### src/rtl/rr_arb4.sv
// rr_arb4: four-channel round-robin arbiter with registered one-hot grant.
// Each grant is followed by a forced idle gap; long holds are cut by timeout.
module rr_arb4 #(
  parameter int unsigned TIMEOUT = 16
) (
  input  logic clk,
  input  logic rst,
  input  logic req0,
  input  logic req1,
  input  logic req2,
  input  logic req3,
  input  logic ack,
  output logic g0,
  output logic g1,
  output logic g2,
  output logic g3,
  output logic busy,
  output logic tout
);

  typedef enum logic [1:0] {
    IDLE  = 2'd0,
    GRANT = 2'd1,
    GAP   = 2'd2
  } state_t;

  localparam logic [7:0] CntMax = 8'(TIMEOUT - 1);

  state_t     state_q, state_d;
  logic [1:0] ptr_q, ptr_d;
  logic [1:0] gidx_q, gidx_d;
  logic [7:0] cnt_q, cnt_d;
  logic [3:0] gnt_q, gnt_d;
  logic       busy_q, busy_d;
  logic       tout_q, tout_d;

  logic [3:0] req_v;
  logic [3:0] rot;
  logic [1:0] off;
  logic [1:0] pick;
  logic       held;
  logic       hit;

  assign req_v = {req3, req2, req1, req0};

  // Rotate so bit 0 is the channel at the pointer.
  always_comb begin
    rot = req_v;
    unique case (ptr_q)
      2'd0: rot = req_v;
      2'd1: rot = {req_v[0], req_v[3:1]};
      2'd2: rot = {req_v[1:0], req_v[3:2]};
      2'd3: rot = {req_v[2:0], req_v[3]};
      default: rot = req_v;
    endcase
  end

  always_comb begin
    off = 2'd0;
    priority case (1'b1)
      rot[0]: off = 2'd0;
      rot[1]: off = 2'd1;
      rot[2]: off = 2'd2;
      rot[3]: off = 2'd3;
      default: off = 2'd0;
    endcase
  end

  assign pick = ptr_q + off;
  assign held = req_v[gidx_q];
  assign hit  = (cnt_q == CntMax);

  always_comb begin
    state_d = state_q;
    ptr_d   = ptr_q;
    gidx_d  = gidx_q;
    cnt_d   = cnt_q;
    gnt_d   = gnt_q;
    tout_d  = 1'b0;
    unique case (state_q)
      IDLE: begin
        gnt_d = 4'b0000;
        if (|req_v) begin
          state_d = GRANT;
          gidx_d  = pick;
          cnt_d   = 8'd0;
          gnt_d   = 4'b0001 << pick;
        end
      end
      GRANT: begin
        if (ack || !held || hit) begin
          state_d = GAP;
          gnt_d   = 4'b0000;
          ptr_d   = gidx_q + 2'd1;
          // ack and request drop outrank the timeout flag
          tout_d  = !ack && held && hit;
        end else if (cnt_q != 8'hFF) begin
          cnt_d = cnt_q + 8'd1;
        end
      end
      GAP: begin
        state_d = IDLE;
        gnt_d   = 4'b0000;
      end
      default: begin
        state_d = IDLE;
        gnt_d   = 4'b0000;
      end
    endcase
    busy_d = |gnt_d;
  end

  always_ff @(posedge clk) begin
    if (rst) begin
      state_q <= IDLE;
      ptr_q   <= 2'd0;
      gidx_q  <= 2'd0;
      cnt_q   <= 8'd0;
      gnt_q   <= 4'b0000;
      busy_q  <= 1'b0;
      tout_q  <= 1'b0;
    end else begin
      state_q <= state_d;
      ptr_q   <= ptr_d;
      gidx_q  <= gidx_d;
      cnt_q   <= cnt_d;
      gnt_q   <= gnt_d;
      busy_q  <= busy_d;
      tout_q  <= tout_d;
    end
  end

  assign g0   = gnt_q[0];
  assign g1   = gnt_q[1];
  assign g2   = gnt_q[2];
  assign g3   = gnt_q[3];
  assign busy = busy_q;
  assign tout = tout_q;

endmodule
### config.mk
export PLATFORM = asap7
export DESIGN_NAME = rr_arb4
export DESIGN_NICKNAME = d
export VERILOG_FILES = /design/src/rtl/rr_arb4.sv
export SDC_FILE = /design/constraint.sdc
export NUM_CORES = 1
export LEC_CHECK = 0
export ABC_AREA = 1
export BUFFER_PORTS_ARGS = -buffer_cell BUFx4_ASAP7_75t_R
export CAP_MARGIN = 20
export CELL_PAD_IN_SITES_DETAIL_PLACEMENT = 0
export CELL_PAD_IN_SITES_GLOBAL_PLACEMENT = 2
export CORE_MARGIN = 1
export CORE_UTILIZATION = 44
export CORNER = WC
export CTS_BUF_LIST = BUFx8_ASAP7_75t_R
export DETAILED_ROUTE_END_ITERATION = 10
export GPL_TIMING_DRIVEN = 0
export PLACE_DENSITY = 0.93
export SYNTH_ARGS = -nofsm -noshare
export SYNTH_HDL_FRONTEND = slang
export SYNTH_SLANG_ARGS = --single-unit
### constraint.sdc
# times in ps, capacitances in fF
create_clock -name clk -period 890 [get_ports clk]
set_input_delay 44.5 -clock clk [delete_from_list [all_inputs] [get_ports clk]]
set_output_delay 44.5 -clock clk [all_outputs]
set_load 1 [all_outputs]
# --- Yosys cells after proc, flatten, opt, wreduce, memory -nomap -nowiden ---
# Cells that the tools add are included.
word_totals:
  ff_bits: 20
  inputBits: 7
  word_cells: 57
classes:
  reduce_logical: 16
  n_lt_le_gt_ge: 1
  eq_ne: 10
  n_mux: 17
  bitwise_logic: 2
  shifts: 1
  addsub: 3
op_table:
  columns: ["cell", "count"]
  rows:
  - ["$mux 8", 3]
  - ["$pmux 4 s4", 1]
  - ["$pmux 8 s2", 1]
  - ["$mux 2", 6]
  - ["$add 8x1->8 const B", 1]
  - ["$eq 8x4->1 const B", 1]
  - ["$mux 4", 2]
  - ["$ne 2x2->1 const B", 4]
  - ["$ne 8x8->1 const B", 1]
  - ["$pmux 4 s2", 1]
  - ["$reduce_or 4->1", 2]
  - ["$reduce_and 2->1", 3]
  - ["$eq 2x1->1 const B", 2]
  - ["$eq 2x2->1 const B", 2]
  - ["$logic_not 2->1", 2]
  - ["$pmux 2 s2", 1]
  - ["$reduce_and 4->1", 1]
  - ["$shl 1x2->4 const A", 1]
  - ["$lt 2x3->1 const B", 1]
  - ["$reduce_or 3->1", 1]
  - ["$add 2x1->2 const B", 1]
  - ["$add 2x2->2", 1]
  - ["$bmux 1 s2", 1]
  - ["$logic_and 1x1->1", 2]
  - ["other kinds (5)", 8]

# --- Longest topological paths before layout ---
# Gate-level depths: netlist of run 1.
logic_depth:
  word_depth: 11
  mapped_depth: 13

# --- Worst setup path after synthesis of run 1 ---
# No wires, ideal clock.
synth_timing:
  path_kind: "register to register"
  from: "register cnt_q[0]"
  to: "register cnt_q[2]"
  path_slack_ps: 440.1
  setup_time_ps: 29.2
  arrival_time_ps: 420.7
  path_stages_with_launch: 11
  cell_sequence: "DFFHQNx1 -> NOR2x1 -> AND3x4 -> AND3x1 -> NOR2x1 -> NAND2x1 -> AO21x1 -> BUFx3 -> INVx4 -> AO21x1 -> NOR2x1"
synth_via:
  elab_chain_cells: 4
  word_cells_on_any_way: 10
synth_lines:
  columns: ["element", "line_no", "rtl"]
  rows:
  - ["start, declared", "32", "logic [7:0] cnt_q, cnt_d;"]
  - ["start signal, assigned", "126", "cnt_q <= cnt_d;"]
  - ["$add 8x1->8 / $eq 8x4->1 (equally long branches)", "98, 71", null]
  - ["$mux 8 / $logic_or 1x1->1 (equally long branches)", "97, 91", null]
  - ["$mux 8 / $ne 2x2->1 (equally long branches)", null, null]
  - ["$pmux 8 s2 / $reduce_and 4->1 (equally long branches)", null, null]
# Several ways; a longest one is shown, not always the timed one. The select of a mux whose other input is x is not followed.
# A chain may end at the register's enable or synchronous reset.

# --- Worst setup path in the final report of run 1 ---
layout_timing:
  from: "register cnt_q[0]"
  to: "register cnt_q[6]"
# Same word-level chain as after synthesis.

==> results of run 1 <==
## worst paths after layout
| path | from | endpoint | cells after the start |
|---|---|---|---|
| min | rst | busy$_SDFF_PP0_ | 3 |
| min reg2reg | cnt_q[1]$_SDFFE_PP0P_ | cnt_q[1]$_SDFFE_PP0P_ | 1 |
| max reg2reg | cnt_q[0]$_SDFFE_PP0P_ | cnt_q[6]$_SDFFE_PP0P_ | 10 |
| max | cnt_q[0]$_SDFFE_PP0P_ | cnt_q[6]$_SDFFE_PP0P_ | 10 |
## where the power goes
group | total, uW | internal [uW] | switching [uW]
clock network | 16.4 | 9.34 | 7.03
registers | 27.5 | 25.8 | 1.73
logic | 48.7 | 20.9 | 27.5
## cells by family after synthesis
family | count (synthesis) | share of synthesized area, %
xor gates and xnor gates | 1 | 0.638
DFF | 20 | 23.2
AOI/OAI and AO/OA | 45 | 19.1
buffers and inverters | 40 | 12.8
and+or+nand+nor | 100 | 44.2
## stage by stage
step           util, %  setup WS [ps]  cells
2_1_floorplan        -            440    206
3_3_place_gp      50.9            414    271
3_5_place_dp      50.9            409    271
4_1_cts           52.1            410    276
5_1_grt           52.1            389    276
6_report          52.1            410    276
## layout by cell type, fill, tap and decap left out, drive strengths merged
master and instances:
OA211 3, NOR2 24, AND3 7, BUF 25, OA21 5, OAI22 1, NAND2 34, XNOR2 1
DFFHQN 20, NAND3 11, INV 31, AND4 1, AND2 13, OR3 1, AO21 14, OAI21 13
NOR3 9, AOI21 9
## layout make-up
cell class	instances	area [um2]	share of cell area (%)
buffer	10	1.65	5.78
clock buffer	3	0.525	1.84
clock inverter	1	0.0729	0.256
inverter	30	1.57	5.52
multi-input combinational	146	16.1	56.4
sequential	20	5.83	20.4
tap	54	1.57	5.52
timing repair buffer	12	1.20	4.19
## metal layers
| layer | vias to the layer above | GRT usage, % | share of wire [%] |
|---|---|---|---|
| M3 | 40 | 9.48 | 45 |
| M2 | 831 | 14.5 | 47 |
| M5 | 0 | 1.25 | 2.1 |
| M7 | - | 0 | 0 |
| M6 | 0 | 0 | 0 |
| M4 | 8 | 1.70 | 5.4 |
| M1 | 686 | - | - |
## sequential cells by signal (all words and copies together) (netlist names)
name     cells
state_q      2
cnt_q        8
gnt_q        4
ptr_q        2
busy         1
gidx_q       2
tout         1
## critical path: stages (launching register included)
cell and delay, ps:
DFFHQNx1 102, NOR2x1 42, AND3x4 53, AND3x1 46, NOR2x1 29, NAND2x1 31, AO21x1 33, BUFx3 40
INVx4 25, AO21x1 40, NOR2x1 16
## timing repair
action                                  4_1_cts  5_1_grt
endpoints found under the hold margin         2        0
hold buffers                                  1        0
endpoints found under the setup margin        0        0
==> results.toml, run 1 <==
[run_status]
status = "finished clean"

[timing]
final_max_slew_viol_count = 0
finalSetupTns_ps = 0
hold_viol = 0
fmax_mhz = 2090
fin_crit_sh_pct = 53.9
tightest_slew_ps = 101
finalSetupViolCount = 0
fin_hold_ws_ps = 20.9
finalCriticalPeriod_ps = 480
relSlewSlack_pct = 68.4
rsz0062_at_grt = "no"
finClkSkew_ps = 2.49

[global_route]
grt_pass1_vias = 1450
grt_pass1_wl_um = 642
grt_max_degree = 13
track_usage_pct = 5.52
grt.overflow.total = 0

[pwr]
cellPowerDensity_nw_per_um2 = 3250
peakVddDrop_mv = 0.928
leakage_uw = 0.348
power.total_uw = 92.6

[synth]
synth.ff_latch_count = 20
synth_fp_nets = 213
yosysWarnings = 1
async_flop_share_pct = 0
synth_flop_cell = "DFFHQNx1"
syn_area_um2 = 25.2
synth-seq-area-share_pct = 23.2
synthTopCellsByCount = "29 x NAND2x1, 25 x INVx1, 21 x NOR2x1"
synthDistinctLibCells = 32
yosys.area.top_type = "DFFHQNx1"
syn_inst = 206
ys_top_cells_by_area = "DFFHQNx1 23%, NAND2x1 10%, NOR2x1 7.3%"
synth_most_common_cell = "NAND2x1"
synth_top_area_share_pct = 23.2
avgSynthCellArea_um2 = 0.122

[final_layout]
n_fill_cell = 302
drive_gt1_share_pct = 29.3
syn2layout_area_growth_pct = 13.4
design_area_um2 = 28.5
finalNetCount = 230
antennaDiodeCount = 0

[clock_tree]
clk_latency_ps = 64
cts_setup_buffers = 0
h-tree-depth = 1
clk_path_buf_depth = 2
cts_buffers = 3
clk_pin_slew_ps = 24
cts_tree = "built"
cts_resized = 0
cts_root_buf = "BUFx8"
numClockSinks = 20

[floorplan]
die_width_um = 9.56
ioPinCount = 13
initial_core_util_pct = 46.0
design.core.area_um2 = 54.7
design.die.area_um2 = 91.4
num_rows = 27
die_h_um = 9.56

[place]
place_area_um2 = 27.8
dp_hpwl_um = 296
gp_congestion = 0.494
port_buffers = 11

[drt]
drtIter0Drc = 45
wl_m3_um = 167
wl_m4_um = 20
ant_nets = 0
wire_per_inst_um = 1.35
dr.pass1.iters = 2
routed_wl_um = 373
drc = 0
wl_m2_um = 177
vias = 1565
via_per_inst = 5.67

[worst_setup_path]
critPathKind = "flip-flop to flip-flop"
r2r_slack_ps = 410
path_max_fanout = 8
start_kind = "flip-flop"
required_ps = 936
end_kind = "flip-flop"
cp.arrival_ps = 525

[job]
timing.max_cap.violations = 0

[hold_path]
holdCritPathClass = "primary input to flip-flop"
Power figures use the tool's default switching activity.
==> inputs of run 2 (changes only) <==
--- a/config.mk
+++ b/config.mk
@@ -11,12 +11,12 @@
 export CELL_PAD_IN_SITES_DETAIL_PLACEMENT = 0
 export CELL_PAD_IN_SITES_GLOBAL_PLACEMENT = 2
 export CORE_MARGIN = 1
-export CORE_UTILIZATION = 44
+export CORE_UTILIZATION = 41
 export CORNER = WC
 export CTS_BUF_LIST = BUFx8_ASAP7_75t_R
 export DETAILED_ROUTE_END_ITERATION = 10
 export GPL_TIMING_DRIVEN = 0
-export PLACE_DENSITY = 0.93
+export PLACE_DENSITY = 0.88
 export SYNTH_ARGS = -nofsm -noshare
 export SYNTH_HDL_FRONTEND = slang
 export SYNTH_SLANG_ARGS = --single-unit
==> constraint.sdc (replaced) <==
# times in ps, capacitances in fF
create_clock -name clk -period 455 [get_ports clk]
set_input_delay 22.75 -clock clk [delete_from_list [all_inputs] [get_ports clk]]
set_output_delay 22.75 -clock clk [all_outputs]
set_load 1 [all_outputs]
==> results.toml, run 2 (same netlist as run 1, synthesis figures left out) <==
[clock_tree]
cts_buffers = 3
numClockSinks = 20
clk_path_buf_depth = 2
h-tree-depth = 1
cts_root_buf = "BUFx8"
clk_pin_slew_ps = 22
clk_latency_ps = 63
cts_tree = "built"

[place]
gp_congestion = 0.502
dp.cells = 273
place_area_um2 = 27.9
dp_hpwl_um = 298
port_buffers = 11

[drt]
via_per_inst = 5.66
dr.pass1.iters = 2
drc = 0
drtIter0Drc = 9
routed_wl_um = 383
wl_m2_um = 180
wl_m3_um = 173
wl_m4_um = 22
wire_per_inst_um = 1.33
ant_nets = 0
vias = 1629

[worst_setup_path]
crit_start = "ptr_q[0]$_SDFFE_PP0P_"
required_ps = 501
r2r_slack_ps = -9
r2r-end = "gidx_q[1]$_SDFFE_PP0P_"
ff2ff_path_depth = 11
path_max_fanout = 10
start_kind = "flip-flop"
critPathKind = "flip-flop to flip-flop"
end_kind = "flip-flop"
worstSetupEndpoint = "gidx_q[1]$_SDFFE_PP0P_"
r2r-start = "ptr_q[0]$_SDFFE_PP0P_"
cp.arrival_ps = 510

[floorplan]
design.die.area_um2 = 96.7
design.core.area_um2 = 58.8
ioPinCount = 13
die_width_um = 9.83
die_h_um = 9.83
num_rows = 28
initial_core_util_pct = 42.8

[final_layout]
design_area_um2 = 29.5
fin_util_pct = 50.2
drive_gt1_share_pct = 34.1
largest_register_ffs = 8
finalNetCount = 241
final_cell_mix = "28 x NAND2x1, 23 x INVx1, 20 x NOR2x1, 20 x DFFHQNx1"
antennaDiodeCount = 0
top_register = "cnt_q"
syn2layout_area_growth_pct = 17.4
largest_registers = "cnt_q (8), gnt_q (4)"
instances_no_fill = 288
layout_commonest_cell = "NAND2x1"

[timing]
fin_crit_sh_pct = 102
fmax_mhz = 2160
hold_viol = 0
rsz0062_at_grt = "yes"
finClkSkew_ps = 2.18
tightest_slew_ps = 103
relSlewSlack_pct = 67.8
final_max_slew_viol_count = 0
finalSetupViolCount = 2
finalCriticalPeriod_ps = 464
fin_ws_ps = -8.68

[pwr]
intPower_uw = 114
power.net_switching_uw = 71.7
clkPwrFrac_pct = 16.0
combPwrFrac_pct = 55.6
leakage_uw = 0.365
peakVddDrop_mv = 1.64
cellPowerDensity_nw_per_um2 = 6310
swShare_pct = 38.5
seq_power_share_pct = 28.4

[global_route]
grt_pass1_wl_um = 666
track_usage_pct = 5.16
grt.overflow.total = 0
grt_pass1_vias = 1518
grt_max_degree = 11

[run_status]
status = "complete, but fails checks"
violations = "setup timing"

[hold_path]
holdCritPathClass = "primary input to flip-flop"

[job]
timing.max_cap.violations = 0
==> run 2: area by class of cell <==
type	instances	area (um2)
Sequential cell	20	5.83
Inverter	30	1.60
Buffer	9	1.53
Timing Repair Buffer	24	2.20
Multi-Input combinational cell	146	16.2
Clock buffer	3	0.525
Tap cell	56	1.63
Fill cell	331	29.2
==> run 2: what timing repair did <==
action / CTS / global route
setup buffers: 6 / 6
hold buffers: 1 / 0
setup endpoints to repair: 10 / 12
endpoints found under the hold margin: 7 / 0
pin swaps: 3 / 14
gates resized for setup: 1 / 5
==> run 2: how the worst min path moves through the flow <==
| stage | startpoint | to | slack, ps | cells after the start |
|---|---|---|---|---|
| 6_report | rst | busy$_SDFF_PP0_ | 0.6 | 3 |
| 5_1_grt | rst | busy$_SDFF_PP0_ | 2 | 3 |
| 4_1_cts | rst | cnt_q[4]$_SDFFE_PP0P_ | 0.8 | 3 |
| 3_5_place_dp | rst | busy$_SDFF_PP0_ | 45 | 2 |
| 3_3_place_gp | rst | busy$_SDFF_PP0_ | 45 | 2 |
| 2_1_floorplan | rst | busy$_SDFF_PP0_ | 40 | 2 |
==> run 2: metrics by stage <==
stage | setup WS, ps | setup TNS [ps] | hold WS [ps] | total power, uW
after floorplan | 5.09 | 0 | 40.0 | 138
after global placement | -27.5 | -159 | 44.7 | 151
after detailed placement | -26.3 | -152 | 45.0 | 150
after CTS | -9.21 | -9.21 | 0.777 | 181
after global routing | -29.1 | -117 | 1.75 | 193
final | -8.68 | -12.5 | 0.606 | 186
==> run 2: metal layers <==
metal  GRT usage [%]  share of wire (%)  vias up
M6                 0                  0        0
M2              12.9                 47      865
M5             0.954                2.1        0
M3              9.48                 45       49
M7                 0                  0        -
M1                 -                  -      707
M4              1.75                5.7        8
==> run 2: critical path, cell delays in order (launching register included) <==
cell      delay (ps)
DFFHQNx1          81
BUFx12            50
BUFx12f           34
NOR3x1            22
NOR2x1            28
NAND2x2           29
OAI21x1           28
NAND3x2           47
OAI21x1           34
NAND2x2           29
BUFx3             31
OA21x2            29
==> run 2: power by group through the flow <==
stage / Clock, uW / Sequential, uW / Combinational [uW]
after CTS: 30.2 / 53.3 / 97.8
after global placement: 0 / 55.3 / 95.5
after floorplan: 0 / 55.0 / 83.3
final: 29.9 / 52.8 / 104
after global routing: 31.3 / 53.1 / 109
after detailed placement: 0 / 55.3 / 95.2
==> inputs of run 3 (changes only) <==
--- a/config.mk
+++ b/config.mk
@@ -11,12 +11,13 @@
 export CELL_PAD_IN_SITES_DETAIL_PLACEMENT = 0
 export CELL_PAD_IN_SITES_GLOBAL_PLACEMENT = 2
 export CORE_MARGIN = 1
-export CORE_UTILIZATION = 41
+export CORE_UTILIZATION = 37
 export CORNER = WC
 export CTS_BUF_LIST = BUFx8_ASAP7_75t_R
 export DETAILED_ROUTE_END_ITERATION = 10
 export GPL_TIMING_DRIVEN = 0
-export PLACE_DENSITY = 0.88
+export PLACE_DENSITY = 0.84
 export SYNTH_ARGS = -nofsm -noshare
 export SYNTH_HDL_FRONTEND = slang
 export SYNTH_SLANG_ARGS = --single-unit
+export TNS_END_PERCENT = 50
==> constraint.sdc (replaced) <==
# times in ps, capacitances in fF
create_clock -name clk -period 375 [get_ports clk]
set_input_delay 18.75 -clock clk [delete_from_list [all_inputs] [get_ports clk]]
set_output_delay 18.75 -clock clk [all_outputs]
set_load 1 [all_outputs]
==> results.toml, run 3 (same netlist as run 1, synthesis figures left out) <==
[drt]
via_per_inst = 5.53
drc = 0
dr.pass1.iters = 2
ant_nets = 0
wire_per_inst_um = 1.35
vias = 1664
drtIter0Drc = 23
routed_wl_um = 407

[pwr]
swShare_pct = 38.5
leakage_uw = 0.393
clkPwrFrac_pct = 16.4
cellPowerDensity_nw_per_um2 = 7540
seq_power_share_pct = 27.2
intPower_uw = 144
power.total_uw = 234
power.net_switching_uw = 90.3
combPwrFrac_pct = 56.4
peakVddDrop_mv = 2.29

[worst_setup_path]
start_kind = "flip-flop"
max_stage_delay_ps = 81
r2r-start = "ptr_q[0]$_SDFFE_PP0P_"
cp.arrival_ps = 510
critPathKind = "flip-flop to flip-flop"
end_kind = "flip-flop"
required_ps = 419
crit_start = "ptr_q[0]$_SDFFE_PP0P_"
path_max_fanout = 7
cpMostUsedCell = "NAND2x2"
path_cells = "BUFx12 > NOR2x2 > AND2x4 > NOR2x2 > NAND2x2 > OAI21x1 > AO21x2 > NAND2x2 > NAND2x2 > OAI21x1 > NOR2x1 > AOI21x1"
crit_slowest_cell = "DFFHQNx1"

[final_layout]
antennaDiodeCount = 0
fin_util_pct = 46.7
n_fill_cell = 377
instances_no_fill = 301
largest_register_ffs = 8
final_cell_mix = "27 x NAND2x1, 24 x INVx1, 20 x DFFHQNx1, 19 x NOR2x1, 15 x BUFx2"
syn2layout_area_growth_pct = 23.5
largest_registers = "cnt_q (8), gnt_q (4)"
design_area_um2 = 31.1
layout_commonest_cell = "NAND2x1"
drive_gt1_share_pct = 38.6
top_register = "cnt_q"
finalNetCount = 249

[global_route]
grt_max_degree = 13
grt_pass1_wl_um = 698
grt_pass1_vias = 1623
track_usage_pct = 5.26
grt.overflow.total = 0

[floorplan]
num_rows = 30
die_width_um = 10.2
initial_core_util_pct = 37.8
design.die.area_um2 = 105
ioPinCount = 13
design.core.area_um2 = 66.5
die_h_um = 10.2

[clock_tree]
numClockSinks = 20
clk_pin_slew_ps = 23
clk_latency_ps = 64
clk_path_buf_depth = 2
h-tree-depth = 1
cts_buffers = 3
cts_root_buf = "BUFx8"
cts_tree = "built"

[timing]
finalSetupViolCount = 16
fin_ws_ps = -90.5
rsz0062_at_grt = "yes"
finalCriticalPeriod_ps = 465
final_max_slew_viol_count = 0
finClkSkew_ps = 2.89
fin_crit_sh_pct = 124
fmax_mhz = 2150
relSlewSlack_pct = 68.5
tightest_slew_ps = 101
hold_viol = 0
fin_hold_ws_ps = 18.1

[run_status]
status = "complete, but fails checks"
violations = "setup timing"

[place]
place_area_um2 = 28.3
port_buffers = 11
dp_hpwl_um = 310
gp_congestion = 0.505
dp.cells = 277

[job]
timing.max_cap.violations = 0

[hold_path]
holdCritPathClass = "primary input to flip-flop"
hold_start = "rst"
[run 3: repair_timing]
action	CTS	global route
gates cloned	0	1
hold endpoints to repair	7	0
pin swaps	17	13
hold buffers	2	0
setup buffers	14	3
endpoints found under the setup margin	19	18
resized for setup	6	6
[run 3: per-stage QoR]
stage          TNS, ps  setup WS (ps)
3_3_place_gp     -1309          -98.1
2_1_floorplan     -899          -70.4
5_1_grt          -1096           -108
6_report          -829          -90.5
3_5_place_dp     -1311          -95.3
4_1_cts           -821          -88.8
[run 3: final timing paths]
check / to / depth (start not counted) / slack (ps)
setup reg to reg: busy$_SDFF_PP0_ / 12 / -90
hold / removal: cnt_q[4]$_SDFFE_PP0P_ / 4 / 18
setup / recovery: busy$_SDFF_PP0_ / 12 / -90
hold reg to reg: cnt_q[2]$_SDFFE_PP0P_ / 2 / 98
[run 3: layout make-up]
| cell class | instances | area, um2 | share of cell area [%] |
|---|---|---|---|
| Multi-Input combinational cell | 146 | 16.8 | 54.0 |
| Sequential cell | 20 | 5.83 | 18.8 |
| Timing Repair Buffer | 31 | 2.81 | 9.06 |
| Tap cell | 60 | 1.75 | 5.63 |
| Inverter | 30 | 1.66 | 5.35 |
| Buffer | 10 | 1.65 | 5.30 |
| Clock buffer | 3 | 0.525 | 1.69 |
| Clock inverter | 1 | 0.0729 | 0.235 |
[run 3: metal layers]
layer	up-vias	GRT usage (%)	share of wire, %	wire [um]
M4	7	1.84	6.6	27
M7	-	0	0	0
M2	885	12.6	44	181
M1	724	-	-	-
M5	0	1.21	1.7	7
M3	48	9.93	47	190
M6	0	0	0	0
[run 3: power by group through the flow]
stage               clock (uW)  combinational, uW  sequential (uW)
floorplan                    0                103             66.5
global placement             0                119             66.8
detailed placement           0                118             66.8
CTS                       39.5                129             63.7
global route              40.4                139             64.1
finish                    38.4                132             63.7
[run 3: worst max-delay path, delay by kind of cell, from the launching register on]
kind | cells | cell delay (ps)
AO/OA/AOI/OAI | 4 | 133
flip-flops | 1 | 81
AND/OR/NAND/NOR | 7 | 175
buffers and inverters | 1 | 53
